[src/rtl/nmr_bstrm_pkg.sv]
// Shared definitions for the bitstream command word: field positions, the
// recorder state encoding and the word packer used by encoder and decoder.
package nmr_bstrm_pkg;

  localparam int WORD_W   = 32;
  localparam int POL_BIT  = 31;
  localparam int END_BIT  = 30;
  localparam int LSTA_BIT = 29;
  localparam int LSTO_BIT = 28;
  localparam int MUX_HI   = 27;
  localparam int MUX_LO   = 24;
  localparam int DATA_HI  = 23;

  typedef enum logic [2:0] {
    ST_IDLE,
    ST_ARM,
    ST_RUN,
    ST_FLUSH,
    ST_TERM
  } state_e;

  // Assemble one command word; loop markers are never produced by the recorder.
  function automatic logic [WORD_W-1:0] pack_word(
    input logic                    pol,
    input logic                    seq_end,
    input logic [MUX_HI-MUX_LO:0]  mux,
    input logic [DATA_HI:0]        len
  );
    logic [WORD_W-1:0] w;
    w                = '0;
    w[POL_BIT]       = pol;
    w[END_BIT]       = seq_end;
    w[LSTA_BIT]      = 1'b0;
    w[LSTO_BIT]      = 1'b0;
    w[MUX_HI:MUX_LO] = mux;
    w[DATA_HI:0]     = len;
    return w;
  endfunction

endpackage

[src/rtl/nmr_sync2.sv]
// Two-flop synchronizer for a single asynchronous line.
module nmr_sync2 (
  input  logic clk_i,
  input  logic rst_ni,
  input  logic d_i,
  output logic q_o
);

  logic meta_q;
  logic sync_q;

  // Shift the raw line through two flops to settle metastability.
  always_ff @(posedge clk_i or negedge rst_ni) begin
    if (!rst_ni) begin
      meta_q <= 1'b0;
      sync_q <= 1'b0;
    end else begin
      meta_q <= d_i;
      sync_q <= meta_q;
    end
  end

  assign q_o = sync_q;

endmodule

[src/rtl/nmr_bstrm_simp_rec.sv]
// Bitstream recorder: run-length encodes a synchronized digital line into
// sequential command words on a RAM write port, ending with a terminator.
module nmr_bstrm_simp_rec
  import nmr_bstrm_pkg::*;
#(
  parameter int SRAM_ADDR_WIDTH = 8,
  parameter int SRAM_DAT_WIDTH  = 32,
  parameter int DATA_WIDTH      = 24,
  parameter int LEN_OFFSET      = 0
) (
  input  logic                       CLK,
  input  logic                       RST_N,
  input  logic                       START,
  input  logic                       STOP,
  input  logic                       IN,
  input  logic [3:0]                 MUX_SEL,
  output logic                       DONE,
  output logic                       BUSY,
  output logic                       OVERFLOW,
  output logic [SRAM_ADDR_WIDTH:0]   WORD_CNT,
  output logic [SRAM_ADDR_WIDTH-1:0] SRAM_ADDR,
  output logic [SRAM_DAT_WIDTH-1:0]  SRAM_WR_DAT,
  output logic                       SRAM_WE
);

  localparam int LEN_W = DATA_HI + 1;
  // Highest address a run word may use; the one above it holds the terminator.
  localparam logic [SRAM_ADDR_WIDTH-1:0] LAST_RUN_ADDR =
    {{(SRAM_ADDR_WIDTH-1){1'b1}}, 1'b0};
  localparam logic [DATA_WIDTH-1:0] CNT_MAX = {DATA_WIDTH{1'b1}};

  state_e                     state_q;
  logic                       lvl_q;
  logic [DATA_WIDTH-1:0]      cnt_q;
  logic [SRAM_ADDR_WIDTH-1:0] ptr_q;
  logic                       we_q;
  logic [SRAM_ADDR_WIDTH-1:0] addr_q;
  logic [SRAM_DAT_WIDTH-1:0]  dat_q;
  logic                       done_q;
  logic                       busy_q;
  logic                       ovf_q;
  logic [SRAM_ADDR_WIDTH:0]   wcnt_q;

  logic                       in_s;
  logic                       take_d;
  logic [SRAM_DAT_WIDTH-1:0]  run_word_d;
  logic [SRAM_DAT_WIDTH-1:0]  term_word_d;
  logic [SRAM_ADDR_WIDTH:0]   wcnt_d;

  // Measured run minus playback overhead, never below one clock.
  function automatic logic [DATA_WIDTH-1:0] run_len(input logic [DATA_WIDTH-1:0] c);
    if (int'({1'b0, c}) > LEN_OFFSET) begin
      return c - DATA_WIDTH'(LEN_OFFSET);
    end
    return DATA_WIDTH'(1);
  endfunction

  nmr_sync2 u_sync (
    .clk_i  (CLK),
    .rst_ni (RST_N),
    .d_i    (IN),
    .q_o    (in_s)
  );

  // Word images and the "close the current run" decision for this cycle.
  always_comb begin
    take_d      = (in_s != lvl_q) || (cnt_q == CNT_MAX);
    run_word_d  = SRAM_DAT_WIDTH'(pack_word(lvl_q, 1'b0, MUX_SEL, LEN_W'(run_len(cnt_q))));
    term_word_d = SRAM_DAT_WIDTH'(pack_word(lvl_q, 1'b1, 4'd0, '0));
    wcnt_d      = {1'b0, ptr_q} + (SRAM_ADDR_WIDTH+1)'(1);
  end

  // Recorder FSM with registered write port and status outputs.
  always_ff @(posedge CLK or negedge RST_N) begin
    if (!RST_N) begin
      state_q <= ST_IDLE;
      lvl_q   <= 1'b0;
      cnt_q   <= '0;
      ptr_q   <= '0;
      we_q    <= 1'b0;
      addr_q  <= '0;
      dat_q   <= '0;
      done_q  <= 1'b1;
      busy_q  <= 1'b0;
      ovf_q   <= 1'b0;
      wcnt_q  <= '0;
    end else begin
      we_q <= 1'b0;
      case (state_q)
        ST_IDLE: begin
          if (START) begin
            state_q <= ST_ARM;
            done_q  <= 1'b0;
            busy_q  <= 1'b1;
            ptr_q   <= '0;
            ovf_q   <= 1'b0;
          end
        end
        ST_ARM: begin
          lvl_q   <= in_s;
          cnt_q   <= DATA_WIDTH'(1);
          state_q <= ST_RUN;
        end
        ST_RUN: begin
          if (STOP) begin
            // The sample seen with STOP is dropped, even if it is an edge.
            state_q <= ST_FLUSH;
          end else if (take_d) begin
            // An edge or a saturated counter closes the run; the current
            // sample opens the next one (same polarity when saturating).
            we_q   <= 1'b1;
            addr_q <= ptr_q;
            dat_q  <= run_word_d;
            ptr_q  <= ptr_q + SRAM_ADDR_WIDTH'(1);
            lvl_q  <= in_s;
            cnt_q  <= DATA_WIDTH'(1);
            if (ptr_q == LAST_RUN_ADDR) begin
              ovf_q   <= 1'b1;
              state_q <= ST_TERM;
            end
          end else begin
            cnt_q <= cnt_q + DATA_WIDTH'(1);
          end
        end
        ST_FLUSH: begin
          we_q    <= 1'b1;
          addr_q  <= ptr_q;
          dat_q   <= run_word_d;
          ptr_q   <= ptr_q + SRAM_ADDR_WIDTH'(1);
          state_q <= ST_TERM;
        end
        ST_TERM: begin
          we_q    <= 1'b1;
          addr_q  <= ptr_q;
          dat_q   <= term_word_d;
          wcnt_q  <= wcnt_d;
          done_q  <= 1'b1;
          busy_q  <= 1'b0;
          state_q <= ST_IDLE;
        end
        default: state_q <= ST_IDLE;
      endcase
    end
  end

  assign DONE        = done_q;
  assign BUSY        = busy_q;
  assign OVERFLOW    = ovf_q;
  assign WORD_CNT    = wcnt_q;
  assign SRAM_ADDR   = addr_q;
  assign SRAM_WR_DAT = dat_q;
  assign SRAM_WE     = we_q;

endmodule

[config.mk]
export PLATFORM = ihp-sg13g2
export DESIGN_NAME = nmr_bstrm_simp_rec
export DESIGN_NICKNAME = d
export VERILOG_FILES = /design/src/rtl/nmr_bstrm_pkg.sv /design/src/rtl/nmr_sync2.sv /design/src/rtl/nmr_bstrm_simp_rec.sv
export SDC_FILE = /design/constraint.sdc
export NUM_CORES = 1
export LEC_CHECK = 0
export BUFFER_PORTS_ARGS = -buffer_cell sg13g2_buf_2
export CORE_ASPECT_RATIO = 0.7
export CORE_MARGIN = 25
export CORE_UTILIZATION = 52
export CTS_CLUSTER_DIAMETER = 30
export DETAILED_ROUTE_END_ITERATION = 12
export PLACE_DENSITY = 0.78
export RECOVER_POWER = 100
export SLEW_MARGIN = 20
export SYNTH_ARGS = -nofsm -noshare
export SYNTH_HDL_FRONTEND = slang
export SYNTH_SLANG_ARGS = --single-unit
[constraint.sdc]
create_clock -name CLK -period 1.28 [get_ports CLK]
set_input_delay 0.064 -clock CLK [delete_from_list [all_inputs] [get_ports CLK]]
set_output_delay 0.064 -clock CLK [all_outputs]
set_load 0.05 [all_outputs]
[ihp-sg13g2_excerpts/config.mk]
# Excerpt of ihp-sg13g2/config.mk
# The design's config.mk overrides what is set with ?=.
export DONT_USE_CELLS += \
sg13g2_lgcp_1 \
sg13g2_sighold \
sg13g2_slgcp_1 \
sg13g2_dfrbp_2
export CORE_MARGIN ?= 17.5
export PLACE_DENSITY ?= 0.65
export MIN_ROUTING_LAYER    ?= Metal2
export MAX_ROUTING_LAYER    ?= Metal5
[ihp-sg13g2_excerpts/tech.lef]
# Excerpt of ihp-sg13g2/lef/sg13g2_tech.lef
LAYER Metal2
  TYPE ROUTING ;
  DIRECTION VERTICAL ;
  PITCH 0.48 ;
  WIDTH 0.20 ;
END Metal2
LAYER Metal3
  TYPE ROUTING ;
  DIRECTION HORIZONTAL ;
  PITCH 0.42 ;
  WIDTH 0.20 ;
END Metal3
LAYER Metal4
  TYPE ROUTING ;
  DIRECTION VERTICAL ;
  PITCH 0.48 ;
  WIDTH 0.20 ;
END Metal4
LAYER Metal5
  TYPE ROUTING ;
  DIRECTION HORIZONTAL ;
  PITCH 0.42 ;
  WIDTH 0.20 ;
END Metal5
# Excerpt of ihp-sg13g2/lef/sg13g2_stdcell.lef
SITE CoreSite
  CLASS CORE ;
  SIZE 0.48 BY 3.78 ;
END CoreSite
[ihp-sg13g2_excerpts/setRC.tcl]
# Excerpt of ihp-sg13g2/setRC.tcl
# Resistance in kohm and capacitance in pF, per um of wire. Final timing uses extracted values instead.
set_layer_rc -layer Metal2 -resistance 2.53519E-03 -capacitance 1.69121E-04
set_layer_rc -layer Metal3 -resistance 1.54329E-03 -capacitance 1.82832E-04
set_layer_rc -layer Metal4 -resistance 6.31424E-04 -capacitance 1.66454E-04
set_layer_rc -layer Metal5 -resistance 6.84051E-04 -capacitance 8.57431E-05
set_wire_rc -signal -resistance 2.07259E-03 -capacitance 1.73072E-04
set_wire_rc -clock -resistance 2.48603E-03 -capacitance 1.44812E-04
[ihp-sg13g2_excerpts/cells.lib]
/* An excerpt, not the whole library; the values are those that the flow read. It holds, for a
   selection of cell families, the type with the most total area after synthesis of run 1. It also
   covers part of the worst setup path after synthesis of run 1. Some of that path's arcs have their
   delay table, with only the index points near the path's slews and loads. Where several tables fit
   an arc's edges, the slowest sets its delay; tables that set no delay on this path are left out.
   Further tables are examples, with their first few index points only. Everything else is left out.
   */
/* ihp-sg13g2/lib/sg13g2_stdcell_typ_1p20V_25C.lib */
library (sg13g2_stdcell_typ_1p20V_25C) {
  delay_model : table_lookup;
  capacitive_load_unit (1,pf);
  leakage_power_unit : "1pW";
  time_unit : "1ns";
  voltage_unit : "1V";
  nom_temperature : 25;
  nom_voltage : 1.2;
  operating_conditions (sg13g2_stdcell_typ_1p20V_25C) {
    process : 1;
    temperature : 25;
    voltage : 1.2;
  }
  lu_table_template (TIMING_DELAY_7x7ds1) {
    variable_1 : input_net_transition;
    variable_2 : total_output_net_capacitance;
  }
  power_lut_template (passive_POWER_7x1ds1) {
    variable_1 : input_transition_time;
  }
  cell (sg13g2_a21oi_2) {
    area : 14.5152;
    pin (Y) {
      direction : "output";
      function : "!((A1*A2)+B1)";
      timing () {
        related_pin : "A1";
        timing_sense : negative_unate;
        timing_type : combinational;
        cell_fall (TIMING_DELAY_7x7ds1) {
          index_1 ("0.0186, 0.0966, 0.174");
          index_2 ("0.001, 0.0468");
          values ( \
            "0.0360945, 0.133629", \
            "0.0637239, 0.17566", \
            "0.0806653, 0.212489" \
          );
        }
      }
    }
    pin (A1) {
      direction : "input";
      capacitance : 0.00581304;
    }
    pin (A2) {
      direction : "input";
      capacitance : 0.00608028;
    }
    pin (B1) {
      direction : "input";
      capacitance : 0.00564011;
    }
  }
  cell (sg13g2_and2_1) {
    area : 9.072;
    cell_leakage_power : 137.61;
    pin (X) {
      direction : "output";
      function : "(A*B)";
    }
    pin (A) {
      direction : "input";
      capacitance : 0.00254256;
    }
    pin (B) {
      direction : "input";
      capacitance : 0.00253612;
    }
  }
  cell (sg13g2_and4_1) {
    area : 14.5152;
    pin (X) {
      direction : "output";
      function : "(A*B*C*D)";
      timing () {
        related_pin : "C";
        timing_sense : positive_unate;
        timing_type : combinational;
        cell_rise (TIMING_DELAY_7x7ds1) {
          index_1 ("0.0186, 0.0966");
          index_2 ("0.001, 0.0234");
          values ( \
            "0.135677, 0.218892", \
            "0.163985, 0.247489" \
          );
        }
      }
    }
    pin (A) {
      direction : "input";
      capacitance : 0.00236977;
    }
    pin (B) {
      direction : "input";
      capacitance : 0.00249579;
    }
    pin (C) {
      direction : "input";
      capacitance : 0.00249119;
    }
    pin (D) {
      direction : "input";
      capacitance : 0.00249915;
    }
  }
  cell (sg13g2_buf_8) {
    area : 23.5872;
    pin (X) {
      direction : "output";
      function : "A";
      timing () {
        related_pin : "A";
        timing_sense : positive_unate;
        timing_type : combinational;
        cell_rise (TIMING_DELAY_7x7ds1) {
          index_1 ("0.0186, 0.0966, 0.174, 0.3294");
          index_2 ("0.001, 0.1872");
          values ( \
            "0.0558704, 0.128711", \
            "0.0936785, 0.167695", \
            "0.118276, 0.194256", \
            "0.153844, 0.234287" \
          );
        }
        cell_fall (TIMING_DELAY_7x7ds1) {
          index_1 ("0.0186, 0.0966");
          index_2 ("0.001, 0.1872");
          values ( \
            "0.0630408, 0.128584", \
            "0.100198, 0.166951" \
          );
        }
      }
    }
    pin (A) {
      direction : "input";
      capacitance : 0.00856578;
    }
  }
  cell (sg13g2_dfrbpq_1) {
    area : 48.9888;
    cell_leakage_power : 510.516;
    pin (Q) {
      direction : "output";
      function : "IQ";
      timing () {
        related_pin : "CLK";
        timing_sense : non_unate;
        timing_type : rising_edge;
        cell_rise (TIMING_DELAY_7x7ds1) {
          index_1 ("0.0186, 0.0966");
          index_2 ("0.001, 0.0234, 0.039");
          values ( \
            "0.156312, 0.221556, 0.264872", \
            "0.193883, 0.259702, 0.303134" \
          );
        }
      }
    }
    pin (CLK) {
      direction : "input";
      capacitance : 0.00276968;
      internal_power () {
        rise_power (passive_POWER_7x1ds1) {
          index_1 ("0.0186, 0.0966, 0.174");
          values ( \
            "0.0110468, 0.0106605, 0.0106869" \
          );
        }
      }
    }
    pin (D) {
      direction : "input";
      capacitance : 0.00141962;
    }
    pin (RESET_B) {
      direction : "input";
      capacitance : 0.00508666;
    }
    ff (IQ,IQN) {
      clear : "RESET_B'";
      clocked_on : "CLK";
      next_state : "D";
    }
  }
  cell (sg13g2_mux2_1) {
    area : 18.144;
    cell_leakage_power : 246.339;
    pin (X) {
      direction : "output";
      function : "(!S*A0)+(S*A1)";
      timing () {
        related_pin : "S";
        timing_sense : negative_unate;
        timing_type : combinational;
        when : "(A0 * !A1)";
        cell_fall (TIMING_DELAY_7x7ds1) {
          index_1 ("0.0186, 0.0966");
          index_2 ("0.001, 0.0234, 0.039");
          values ( \
            "0.138607, 0.204684, 0.240811", \
            "0.171992, 0.237997, 0.274246" \
          );
        }
      }
    }
    pin (A0) {
      direction : "input";
      capacitance : 0.00278055;
    }
    pin (A1) {
      direction : "input";
      capacitance : 0.00288461;
    }
    pin (S) {
      direction : "input";
      capacitance : 0.00505031;
    }
  }
  cell (sg13g2_o21ai_1) {
    area : 9.072;
    cell_leakage_power : 126.64;
    pin (Y) {
      direction : "output";
      function : "!((A1+A2)*B1)";
      timing () {
        related_pin : "A1";
        timing_sense : negative_unate;
        timing_type : combinational;
        cell_rise (TIMING_DELAY_7x7ds1) {
          index_1 ("0.0186, 0.0966");
          index_2 ("0.001, 0.0234");
          values ( \
            "0.0668415, 0.223627", \
            "0.0953483, 0.256032" \
          );
        }
      }
    }
    pin (A1) {
      direction : "input";
      capacitance : 0.00337155;
    }
    pin (A2) {
      direction : "input";
      capacitance : 0.0033406;
    }
    pin (B1) {
      direction : "input";
      capacitance : 0.00320963;
    }
  }
}
* Yosys cells after proc, flatten, opt, wreduce, memory -nomap -nowiden
Index checks and enable logic that the tools add are counted.
** Word-level totals
- Word-level logic and storage cells :: 82
- Output and inout bits :: 53
- Bits in registers :: 91
- Input bits :: 9
** Operators by class
- Mux-type cells :: 35
- Add/sub/neg operators :: 3
- $lt $le $gt $ge :: 1
- Equality and inequality tests :: 13
- Reduce and logical (&&, ||, !) cells :: 17
** Operator list (count)
- two-way mux 24 bit :: 4
- case mux 32 bit (3 select lines) :: 1
- two-way mux 32 bit :: 2
- case mux 24 bit (2 select lines) :: 1
- two-way mux 8 bit :: 5
- adder 24 x 1 -> 24 bit (second input constant) :: 1
- equality test 24 bit (second input constant) :: 1
- greater-than comparator 24 x 1 -> 1 bit (second input constant) :: 1
- case mux 8 bit (3 select lines) :: 1
- case mux 8 bit (2 select lines) :: 1
- two-way mux 3 bit :: 4
- case mux 3 bit (4 select lines) :: 1
- AND reduction 3 bit :: 4
- two-way mux 1 bit :: 10
- case mux 1 bit (2 select lines) :: 5
- adder 8 x 1 -> 9 bit (second input constant) :: 1
- adder 8 x 1 -> 8 bit (second input constant) :: 1
- equality test 8 bit (second input constant) :: 1
- inequality test 2 bit (second input constant) :: 4
- nonzero test 2 bit :: 4
- equality test 3 x 2 -> 1 bit (second input constant) :: 2
- inequality test 3 bit (second input constant) :: 2
- nonzero test 3 bit :: 2
- AND reduction 5 bit :: 1
- other kinds (8) :: 9

* Logic depth before layout (Yosys ltp)
Gate-level depths: netlist of run 1.
- Depth in word-level cells :: 6
- Depth in mapped cells :: 9

* Modules after synthesis
Synthesis of run 1 repeated with hierarchy kept, for this count alone.
** Unflattened totals
- Cells, all modules :: 450
- Area total of the unflattened synthesis :: 8591.0 um2
** By module, submodules not included
- nmr_bstrm_simp_rec :: sequential area each 4262.0 um2, cells an instance 448, area each 8493.1 um2, instances 1
- nmr_sync2 :: sequential area each 98.0 um2, cells an instance 2, area each 98.0 um2, instances 1

* Worst setup path after synthesis of run 1
No wires, ideal clock.
- Path type :: reg-to-reg
- Start point :: register cnt_q[1]
- End point :: register addr_q[0] (netlist: SRAM_ADDR[0])
- Cell stages (with the launch flop) :: 10
- Setup slack :: -0.064 ns
- Arrival time :: 1.221 ns
- Cells stage by stage :: dfrbpq_1 -> buf_8 -> and4_1 -> buf_8 -> and4_2 -> a21oi_2 -> buf_8 -> o21ai_1 -> buf_8 -> mux2_1
** Between the ends
- Word-level cells in the longest chain between the ends :: 4
** Ends and longest elaborated chain
- start, declared :: line nmr_bstrm_simp_rec.sv:34 : logic [DATA_WIDTH-1:0] cnt_q;
- start signal, assigned :: line nmr_bstrm_simp_rec.sv:122 : cnt_q <= cnt_q + DATA_WIDTH'(1);
- equality test 24 bit :: line nmr_bstrm_simp_rec.sv:67 : take_d = (in_s != lvl_q) || (cnt_q == CNT_MAX);
- logical OR 1 bit :: line nmr_bstrm_simp_rec.sv:67
- inequality test 2 bit (no source line)
- AND reduction 3 bit (no source line)
- end signal, assigned :: line nmr_bstrm_simp_rec.sv:112 : addr_q <= ptr_q;
- end signal, assigned :: line nmr_bstrm_simp_rec.sv:127 : addr_q <= ptr_q;
- end signal, assigned :: line nmr_bstrm_simp_rec.sv:134 : addr_q <= ptr_q;
- end, declared :: line nmr_bstrm_simp_rec.sv:37 : logic [SRAM_ADDR_WIDTH-1:0] addr_q;
Every way passes these cells.
A chain may end at the register's enable or synchronous reset.

* Final worst setup path of run 1
- Start point :: register cnt_q[3]
- End point :: register dat_q[26] (netlist: SRAM_WR_DAT[26])
** Between the ends
- Word-level cells in the longest chain between the ends :: 4
** Ends and longest elaborated chain
- equality test 24 bit :: line nmr_bstrm_simp_rec.sv:67
- logical OR 1 bit :: line nmr_bstrm_simp_rec.sv:67
- inequality test 2 bit (no source line)
- AND reduction 3 bit (no source line)
- end signal, assigned :: line nmr_bstrm_simp_rec.sv:113 : dat_q <= run_word_d;
- end signal, assigned :: line nmr_bstrm_simp_rec.sv:128 : dat_q <= run_word_d;
- end signal, assigned :: line nmr_bstrm_simp_rec.sv:135 : dat_q <= term_word_d;
- end, declared :: line nmr_bstrm_simp_rec.sv:38 : logic [SRAM_DAT_WIDTH-1:0] dat_q;
Every way passes these cells.

* Use of the excerpt's cells after synthesis of run 1
** Cells by type
- dfrbpq_1 :: count 89, area of all instances 4360.0 um2
- mux2_1 :: count 41, area of all instances 743.9 um2
- o21ai_1 :: count 40, area of all instances 362.9 um2
- and2_1 :: count 38, area of all instances 344.7 um2
- buf_8 :: count 11, area of all instances 259.5 um2
- and4_1 :: count 6, area of all instances 87.1 um2
- a21oi_2 :: count 1, area of all instances 14.5 um2
- other types (26) :: count 228, area of all instances 2124.4 um2
- all cells :: count 454, area of all instances 8297.0 um2

* Cell delays on the worst setup path before layout of run 1
No wires, ideal clock.
** Start of the path
- Path type :: reg-to-reg
- Launch clock arrival :: 0.0000 ns
** Arc by arc
- dfrbpq_1 :: pins CLK->Q, edges rise->rise, input transition 0.0000 ns, fanout 1, load capacitance 0.0087 pF, cell delay 0.1698 ns
- buf_8 :: pins A->X, edges rise->rise, input transition 0.0467 ns, fanout 7, load capacitance 0.0227 pF, cell delay 0.0780 ns
- and4_1 :: pins C->X, edges rise->rise, input transition 0.0261 ns, fanout 1, load capacitance 0.0087 pF, cell delay 0.1670 ns
- buf_8 :: pins A->X, edges rise->rise, input transition 0.0606 ns, fanout 6, load capacitance 0.0172 pF, cell delay 0.0826 ns
- and4_2 :: pins A->X, edges rise->rise, input transition 0.0241 ns, fanout 3, load capacitance 0.0114 pF, cell delay 0.1671 ns
- a21oi_2 :: pins A1->Y, edges rise->fall, input transition 0.0584 ns, fanout 1, load capacitance 0.0084 pF, cell delay 0.0672 ns
- buf_8 :: pins A->X, edges fall->fall, input transition 0.0587 ns, fanout 9, load capacitance 0.0326 pF, cell delay 0.0934 ns
- o21ai_1 :: pins A1->Y, edges fall->rise, input transition 0.0290 ns, fanout 1, load capacitance 0.0087 pF, cell delay 0.1248 ns
- buf_8 :: pins A->X, edges rise->rise, input transition 0.1254 ns, fanout 10, load capacitance 0.0473 pF, cell delay 0.1214 ns
- mux2_1 :: pins S->X, edges rise->fall, input transition 0.0411 ns, fanout 1, load capacitance 0.0014 pF, cell delay 0.1495 ns
** At the end point
- Arrival time :: 1.2208 ns
- Data required time :: 1.1566 ns
- Setup slack :: -0.0642 ns

==> results of run 1 <==
-- flip-flops by register name, indices dropped and copies added, names as in the netlist --
signal         count
SRAM_WR_DAT       30
DONE               1
SRAM_WE            1
SRAM_ADDR          8
cnt_q             24
BUSY               1
state_q            3
u_sync.meta_q      1
OVERFLOW           1
ptr_q              8
lvl_q              1
u_sync.q_o         1
WORD_CNT           9
-- cells by family after synthesis --
| kind of cell | count (synthesis) | share of synthesized area [%] |
|---|---|---|
| compound gates | 73 | 8.61 |
| xor+xnor | 8 | 1.40 |
| buf+inv | 61 | 8.38 |
| flops | 89 | 52.5 |
| mux | 41 | 8.97 |
| other cells | 1 | 0.0875 |
| simple gates | 181 | 20.0 |
-- placed cells by master, fill, tap and decap left out, types with 19 or more instances in the layout --
cell type,Yosys,final
mux2_1,41,41
inv_1,12,19
nand2_1,29,29
buf_2,12,26
nand3_1,20,20
and2_1,38,37
nor2_1,29,29
buf_16,0,19
o21ai_1,40,40
buf_1,16,126
dfrbpq_1,89,89
-- layout make-up --
class | instances | area, um2 | area share [%]
inverters | 12 | 65.3 | 0.646
clock buffers | 17 | 749 | 7.41
tie cells | 2 | 14.5 | 0.144
repair buffers | 170 | 1590 | 15.7
clock inverters | 7 | 38.1 | 0.377
flip-flops and latches | 89 | 4360 | 43.1
multi-input cells | 303 | 3290 | 32.6
-- power breakdown --
group | switching [mW] | internal (mW) | total [mW]
Clock | 0.866 | 1.88 | 2.75
Sequential | 0.146 | 4.25 | 4.40
Combinational | 1.41 | 0.998 | 2.41
Total | 2.42 | 7.14 | 9.56
-- worst min path at each step --
| stage | startpoint | endpoint | slack, ps | depth (start not counted) |
|---|---|---|---|---|
| 4_1_cts | STOP | state_q[0] | 5 | 3 |
| 6_report | STOP | state_q[0] | 20 | 3 |
| 3_5_place_dp | IN | u_sync.meta_q | 160 | 1 |
| 2_1_floorplan | IN | u_sync.meta_q | 100 | 0 |
| 5_1_grt | STOP | state_q[0] | 10 | 3 |
| 3_3_place_gp | IN | u_sync.meta_q | 160 | 1 |
-- metal layers --
metal	GRT usage, %	part of all wire, %	vias up
Metal1	-	-	1917
Metal2	19.1	50	1858
Metal3	11.9	44	173
Metal4	0.257	5.4	0
Metal5	0	0	-
-- stage by stage --
step / area, um2 / power (mW) / instances
finish: 10100 / 9.56 / 600
global route: 10100 / 9.89 / 600
CTS: 9930 / 9.42 / 594
detailed placement: 8980 / 6.59 / 560
global placement: 8980 / 6.51 / 560
floorplan: 8300 / 6.04 / 455
-- critical path, delay by kind of cell, from the launching register on --
| kind | cells | cell delay, ps |
|---|---|---|
| and+or+nand+nor | 3 | 450 |
| AOI/OAI and AO/OA | 1 | 90 |
| DFF | 1 | 180 |
| buffers and inverters | 3 | 300 |
| muxes | 1 | 160 |
-- repair_timing --
item                       CTS  global route
pin swaps                    4             8
setup endpoints to repair   47            63
resized for setup            6            34
hold buffers                 7             0
hold endpoints to repair     8             0
setup buffers                3             6
==> impl_results.md, run 1 <==
- Post-synthesis sequential area ratio: 52.5%
- TritonCTS Buffers: 17
- DR vias/cell: 6.58
- Vias post-DR: 3948
- H-tree levels: 4
- Area contributors post-synth: dfrbpq_1 (53%), mux2_1 (9.0%), o21ai_1 (4.4%)
- Max-slew violations: 0
- Post-synth top area share: 52.5%
- Worst-path clk slew: 30 ps
- Seq cells post-synth: 89
- PortBufs: 59
- Slew @ Worst Pin: 292 ps
- Total Nets Final: 604
- Height of the chip: 156 um
- Worst path arrival time: 1490 ps
- Pins over their fanout limit: 1
- CP cell instances: and4_1 -> and4_2 -> a21oi_2 -> buf_1 -> nor2_2 -> buf_8 -> buf_16 -> mux2_1
- Rel. slew slack: 88.4%
- FF-to-FF Start: cnt_q[3]
- Crit end category: flip-flop
- Most frequent cells after synthesis: dfrbpq_1 (89), mux2_1 (41), o21ai_1 (40), and2_1 (38)
- Core Rows: 27
- Tmin final: 1310 ps
- GP Congestion: 0.505
- Final Hold Fails: 0
- Fillers: 718
- Tcrit/Tclk final: 103%
- Count leader, synth: dfrbpq_1
- Crit-path slowest cell: and4_2
- Pwr dens: 945 mW/mm2
- Layout cell share with drive strength beyond 1: 11.5%
- Finished Core Util: 65.9%
- Setup_tns: -533 ps
- Cell count after synthesis: 454
- Clk sinks: 89
- Core Region: 0.0153 mm2
- Worst path max stage delay: 200 ps
- Routed Metal4 length: 959 um
- Failing checks: max-fanout violations, negative setup slack
- Dpl hpwl: 12.7 mm
- Max IR drop VDD: 0.0225 V
- First-pass GRT wire length: 27.2 mm
- CP required: 1450 ps
- Initial Utilization: 54.1%
- Hold Path Class: input pin to flip-flop
- CP Class: flip-flop to flip-flop
- Tap Cells: 0
- Clk Latency, worst-skew pair: 300 ps
- Reg2reg end: SRAM_WR_DAT[26]
- WL/cell: 29.5 um
- ANT nets after route: 0
- P_leak: 404 nW
- FF-to-FF path depth: 8
- Max FO, Critical Path: 7
- CP startpoint kind: flip-flop
- Vias in the first global route: 3985
- FMAX: 761 MHz
- Routed WL: 17.7 mm
- Syn. warnings: 1
- CTS tree: done
- Pin count of the biggest net entering global routing: 17
- Setup WS pre-CTS: -36.0 ps
- Synthesized area: 0.00830 mm2
- Overflow after GRT: 0
- Clock Root Buffer: buf_8
- GRT Total Usage: 7.60%
- WL Metal2: 8.87 mm
- Post-synth top area cell: dfrbpq_1
- IO Pins: 62
- End point of the critical path: SRAM_WR_DAT[26]
- Syn-to-layout area delta: 21.8%
- DR pass1 iterations: 4
- Post-route DRC violation count: 0
- Endpoints failing setup: 38
- Unrepaired setup endpoints after global routing: true
- Yosys cell types: 33
- Clock Skew: 10.8 ps
- Critical Path Source: cnt_q[3]
- Ant diodes: 0
- Max_cap viols: 0
- Min setup slack post-route: -34.8 ps
- Synth Area per Inst: 18.3 um2
- Die W: 201 um
- Min Hold Slack: 17.4 ps
- Status: finished, violations left
- Metal3 Wirelength: 7.87 mm
- Most used DFF post-synth: dfrbpq_1
- Initial drt markers: 301
- Antenna violations before repair: 0
- Clock Tree Buf Depth: 2
- Area of the die: 0.0313 mm2
- FF-to-FF setup slack: -30 ps
No activity file was read; power rests on OpenSTA's default activity.
==> run 2: changes to the inputs <==
--- a/config.mk
+++ b/config.mk
@@ -8,10 +8,10 @@
 export BUFFER_PORTS_ARGS = -buffer_cell sg13g2_buf_2
 export CORE_ASPECT_RATIO = 0.7
 export CORE_MARGIN = 25
-export CORE_UTILIZATION = 52
+export CORE_UTILIZATION = 40
+export CTS_BUF_LIST = sg13g2_buf_8
 export CTS_CLUSTER_DIAMETER = 30
 export DETAILED_ROUTE_END_ITERATION = 12
-export PLACE_DENSITY = 0.78
 export RECOVER_POWER = 100
 export SLEW_MARGIN = 20
 export SYNTH_ARGS = -nofsm -noshare
==> run 2 against run 1 <==
  * Hold slack gained 15 ps
  * Cell count shrank 0.17%
  * Clock-buffer cell count is the same
  * Maximum frequency grew 2.8%
  * The flow finishes with violations (max-fanout violations)
  * Largest cell class unchanged
  * Global-route usage shrank 1.8 points
  * Via count shrank 6.9%
  * Sequential cell count is the same
  * Die area grew 21%
==> impl_results.md, run 2 (synthesis results as in run 1) <==
- Hold Path Class: input pin to flip-flop
- Seq pwr share: 52.0%
- Routed WL: 16.2 mm
- Post-route non-filler standard cell count: 599
- CP cell instances: and4_1 -> and4_2 -> a21oi_2 -> o21ai_1 -> buf_2 -> buf_8 -> mux2_1
- Cells after DPL: 554
- Pin count of the biggest net entering global routing: 17
- Total Nets Final: 603
- Tmin final: 1280 ps
- CP Class: flip-flop to flip-flop
- Ant diodes: 0
- Die W: 222 um
- Crit-path slowest cell: and4_2
- Final Cell Area: 0.00968 mm2
- Height of the chip: 171 um
- Unrepaired setup endpoints after global routing: true
- Pins over their fanout limit: 1
- Syn-to-layout area delta: 16.7%
- H-tree levels: 4
- Max IR drop VDD: 0.0158 V
- FF-to-FF setup slack: 1 ps
- CP required: 1390 ps
- Vias in the first global route: 3890
- P_leak: 702 nW
- Final Hold Fails: 0
- Clock Root Buffer: buf_8
- Total power: 8.44 mW
- Initial Utilization: 41.3%
- Worst-path clk slew: 30 ps
- Failing checks: max-fanout violations
- Comb power frac: 27.9%
- GRT Total Usage: 5.85%
- Area of the die: 0.0379 mm2
- Rel. slew slack: 82.7%
- Overflow after GRT: 0
- Post-route DRC violation count: 0
- ANT nets after route: 0
- Metal3 Wirelength: 7.75 mm
- Area after DPL: 0.00902 mm2
- IO Pins: 62
- Flip-flop count of the largest register after layout: 30
- FMAX: 782 MHz
- Routed Metal4 length: 317 um
- Crit path max-delay family: simple AND/OR/NAND/NOR gates
- Clk network pwr share: 20.1%
- Dpl hpwl: 12.5 mm
- Core Region: 0.0201 mm2
- Clock Tree Buf Depth: 2
- Bufs and invs on worst path: 2
- First-pass GRT wire length: 25.3 mm
- Antenna violations before repair: 0
- Max FO, Critical Path: 8
- Switching Share: 26.4%
- CTS tree: done
- Leading cell type in the layout, fill and taps excluded: buf_1
- Max-slew violations: 0
- Vias post-DR: 3677
- Tcrit/Tclk final: 99.9%
- Core Rows: 31
- Crit end category: flip-flop
- Net switching power: 2.23 mW
- Endpoints failing setup: 0
- Min Hold Slack: 32.2 ps
- WL Metal2: 8.09 mm
- GP Congestion: 0.539
- DR pass1 iterations: 4
- Clk Latency, worst-skew pair: 230 ps
- Tap Cells: 0
- Status: finished, violations left
- Worst path arrival time: 1390 ps
- Pwr dens: 872 mW/mm2
- Worst path max stage delay: 210 ps
- Layout cell share with drive strength beyond 1: 10.7%
- Max_cap viols: 0
- CP startpoint kind: flip-flop
- PortBufs: 59
- Highest-count cells in the layout ignoring fill and taps: buf_1 (130), dfrbpq_1 (89), mux2_1 (41)
- Clock Skew: 5.65 ps
- TritonCTS Buffers: 17
- Slew @ Worst Pin: 435 ps
- DR vias/cell: 6.14
- Clk sinks: 89
- WL/cell: 27.0 um
- Internal Power: 6.21 mW
- Initial drt markers: 232
run 2: final cells by class:
class / instances / area, um2
Tie cell: 2 / 14.5
Sequential cell: 89 / 4360
Multi-Input combinational cell: 303 / 3280
Fill cell: 1184 / 10400
Clock inverter: 7 / 38.1
Inverter: 12 / 65.3
Clock buffer: 17 / 401
Timing Repair Buffer: 169 / 1530
run 2: path summary, 6_finish.rpt:
check | to | cells after the start | start
setup / recovery | SRAM_ADDR[2] | 7 | cnt_q[19]
hold / removal | SRAM_WR_DAT[25] | 2 | MUX_SEL[1]
setup reg to reg | SRAM_ADDR[2] | 7 | cnt_q[19]
hold reg to reg | u_sync.q_o | 0 | u_sync.meta_q
max in group asynchronous | SRAM_ADDR[2] | 3 | RST_N
min in group asynchronous | cnt_q[11] | 1 | RST_N
run 2: metrics by stage:
step	setup TNS [ps]	utilization, %	setup slack [ps]
after floorplan	-1880	-	-54.2
after CTS	0	47.5	4.13
after detailed placement	-391	44.9	-48.3
after global placement	-645	44.9	-75.8
after global routing	-2440	48.2	-64.5
final	0	48.2	1.12
run 2: routing by layer:
layer | share of wire (%) | global-route usage [%] | vias to the layer above
Metal5 | 0 | 0 | -
Metal4 | 2.0 | 0 | 0
Metal3 | 48 | 10.3 | 69
Metal2 | 50 | 13.3 | 1682
Metal1 | - | - | 1926
run 2: power by group through the flow:
| stage | combinational [mW] | clock (mW) | sequential [mW] |
|---|---|---|---|
| 2_1_floorplan | 1.31 | 0 | 4.73 |
| 3_3_place_gp | 2.21 | 0 | 4.42 |
| 3_5_place_dp | 2.24 | 0 | 4.43 |
| 4_1_cts | 2.28 | 1.74 | 4.39 |
| 5_1_grt | 2.54 | 1.84 | 4.42 |
| 6_report | 2.35 | 1.70 | 4.39 |
run 2: timing repair:
item | in CTS | in global routing
setup buffers | 4 | 15
endpoints found under the hold margin | 1 | 3
gates resized for setup | 4 | 25
endpoints found under the setup margin | 27 | 66
pin swaps | 5 | 10
hold buffers | 1 | 3
==> run 3: changes to the inputs <==
--- a/config.mk
+++ b/config.mk
@@ -16,4 +16,5 @@
 export SLEW_MARGIN = 20
 export SYNTH_ARGS = -nofsm -noshare
 export SYNTH_HDL_FRONTEND = slang
+export SYNTH_HIERARCHICAL = 1
 export SYNTH_SLANG_ARGS = --single-unit
==> run 3 against run 2 <==
  * The run ends with max-fanout violations, negative setup slack unresolved
  * Clock power up 4%
  * Final area rose by 5.7%
  * Wire length grew 6.5%
  * First-iteration DRC count decreased by 49%
  * Largest cell class unchanged
  * Largest power group unchanged
  * Highest routed layer unchanged
==> impl_results.md, run 3 <==
- Area occupied by multi-input gates: 0.00346 mm2
- Synth Area per Inst: 19.1 um2
- Clock Root Buffer: buf_8
- Seq. cell area: 0.00437 mm2
- Tcrit/Tclk final: 102%
- Bufs and invs on worst path: 2
- Cell count after synthesis: 450
- Tmin final: 1310 ps
- ANT nets after route: 0
- Seq cells post-synth: 89
- Finished Core Util: 48.4%
- Crit-path slowest cell: nor4_2
- Min setup slack post-route: -26.8 ps
- Tap Cells: 0
- Slew @ Worst Pin: 249 ps
- Endpoints failing setup: 29
- WL/cell: 27.7 um
- Height of the chip: 173 um
- H-tree levels: 4
- PortBufs: 59
- Post-synthesis sequential area ratio: 50.8%
- Max-slew violations: 0
- CP Class: flip-flop to flip-flop
- Most frequent cells after synthesis: dfrbpq_1 (89), mux2_1 (38), and2_1 (35), o21ai_1 (33), nand2_1 (28)
- CP required: 1390 ps
- Synthesized area: 0.00859 mm2
- Initial Utilization: 40.7%
- Crit path max-delay family: simple AND/OR/NAND/NOR gates
- Dpl hpwl: 13.4 mm
- Layout cell share with drive strength beyond 1: 14.3%
- Fillers: 1232
- Routed WL: 17.2 mm
- CP startpoint kind: flip-flop
- Setup WS pre-CTS: -157 ps
- Max_cap viols: 0
- Cells after DPL: 581
- Failing checks: max-fanout violations, negative setup slack
- Clk sinks: 89
- CP cell instances: nand4_1 -> nor4_2 -> a21oi_2 -> o21ai_1 -> buf_4 -> buf_8 -> mux2_1
- Yosys cell types: 38
- Antenna violations before repair: 0
- GP Congestion: 0.488
- DR vias/cell: 6.01
- Post-synth top area share: 50.8%
- IO Pins: 62
- Syn. warnings: 4
- Total power: 9.90 mW
- Final Hold Fails: 0
- GRT Total Usage: 5.99%
- Pwr dens: 967 mW/mm2
- Setup_tns: -266 ps
- Rel. slew slack: 90.1%
- DR pass1 iterations: 4
- Flip-flop count of the largest register after layout: 30
- Area after DPL: 0.00927 mm2
- FMAX: 765 MHz
- Count leader, synth: dfrbpq_1
- Max IR drop VDD: 0.0193 V
- Pin count of the biggest net entering global routing: 17
- Highest-count cells in the layout ignoring fill and taps: buf_1 (145), dfrbpq_1 (86), mux2_1 (38)
- Final Cell Area: 0.0102 mm2
- Post-synth top area cell: dfrbpq_1
- Max FO, Critical Path: 4
- Worst path max stage delay: 240 ps
- TritonCTS Buffers: 17
- Status: finished, violations left
- P_leak: 741 nW
- CTS tree: done
- Post-route DRC violation count: 0
- Vias in the first global route: 4013
- Worst path arrival time: 1420 ps
- Area contributors post-synth: dfrbpq_1 (51%), mux2_1 (8.0%), buf_8 (4.9%)
- Post-route non-filler standard cell count: 622
- Crit end category: flip-flop
- Syn-to-layout area delta: 19.1%
- Total Nets Final: 618
- Pins over their fanout limit: 1
- Area of the die: 0.0389 mm2
- Core Region: 0.0211 mm2
- Initial drt markers: 118
- Unrepaired setup endpoints after global routing: true
- First-pass GRT wire length: 26.7 mm
- Overflow after GRT: 0
- Min Hold Slack: 25.2 ps
- Worst-path clk slew: 30 ps
- Clk Latency, worst-skew pair: 230 ps
- Vias post-DR: 3740
- Ant diodes: 0
- Die W: 225 um
- Most used DFF post-synth: dfrbpq_1
- Clock Tree Buf Depth: 2
- Core Rows: 32
- Leading cell type in the layout, fill and taps excluded: buf_1
- Hold Path Class: input pin to flip-flop
- Clock Skew: 7.22 ps
==> run 3: changes by cell type in the layout (fill, tap and decap cells not counted), sizes merged, moves of 7 or more <==
| cell | previous run | this run |
|---|---|---|
| nand3 | 20 | 13 |
| a21o | 8 | 20 |
| o21ai | 40 | 33 |
| inv | 19 | 29 |
| nor4 | 12 | 25 |
| nor2 | 32 | 19 |
| buf | 182 | 203 |
==> run 3: cells by family (layout without fill, tap and decap cells) <==
logic type	count (synthesis)	count (layout)	synth area share, %
xor gates and xnor gates	16	16	2.70
muxes	38	38	8.03
AOI/OAI and AO/OA	72	72	8.68
other	1	2	0.0845
DFF	89	89	50.8
buffers and inverters	63	234	10.5
and+or+nand+nor	171	171	19.2
==> run 3: cell type report <==
| cell class | instances | area share [%] |
|---|---|---|
| sequential | 89 | 42.7 |
| multi-input combinational | 297 | 33.8 |
| timing repair buffer | 188 | 17.9 |
| clock buffer | 17 | 3.92 |
| clock inverter | 15 | 0.798 |
| inverter | 14 | 0.745 |
| tie | 2 | 0.142 |
==> run 3: repair_timing <==
| action | in CTS | in global routing |
|---|---|---|
| resized for setup | 16 | 46 |
| gates cloned | 0 | 0 |
| pin swaps | 6 | 20 |
| hold endpoints to repair | 1 | 1 |
| setup endpoints to repair | 60 | 70 |
| hold buffers | 1 | 1 |
| setup buffers | 7 | 3 |
==> run 3: worst register-to-register path: cells and delay by family (launching register included) <==
family | cells | stage delay, ps
compound gates | 2 | 210
buf+inv | 2 | 220
flops | 1 | 180
mux | 1 | 150
simple gates | 2 | 420
==> run 3: worst paths after layout <==
kind                       cells past startpoint  slack [ps]              end          start
max                                            7         -30     SRAM_ADDR[3]       cnt_q[5]
min                                            2          30  SRAM_WR_DAT[25]     MUX_SEL[1]
max reg2reg                                    7         -30     SRAM_ADDR[3]       cnt_q[5]
min reg2reg                                    0         190       u_sync/q_o  u_sync/meta_q
max in group asynchronous                      3         560   SRAM_WR_DAT[6]          RST_N
min in group asynchronous                      1         180         cnt_q[8]          RST_N
==> run 3: power by group <==
group | total [mW] | switching, mW | internal (mW)
logic | 3.49 | 1.86 | 1.63
registers | 4.65 | 0.198 | 4.45
clock network | 1.76 | 0.755 | 1.00
total | 9.90 | 2.81 | 7.08
==> run 3: routing by layer <==
layer	global-route usage, %	vias up	wire length (um)
Metal1	-	1956	-
Metal2	13.5	1743	8470
Metal3	10.7	41	8500
Metal4	0	0	241
Metal5	0	-	0
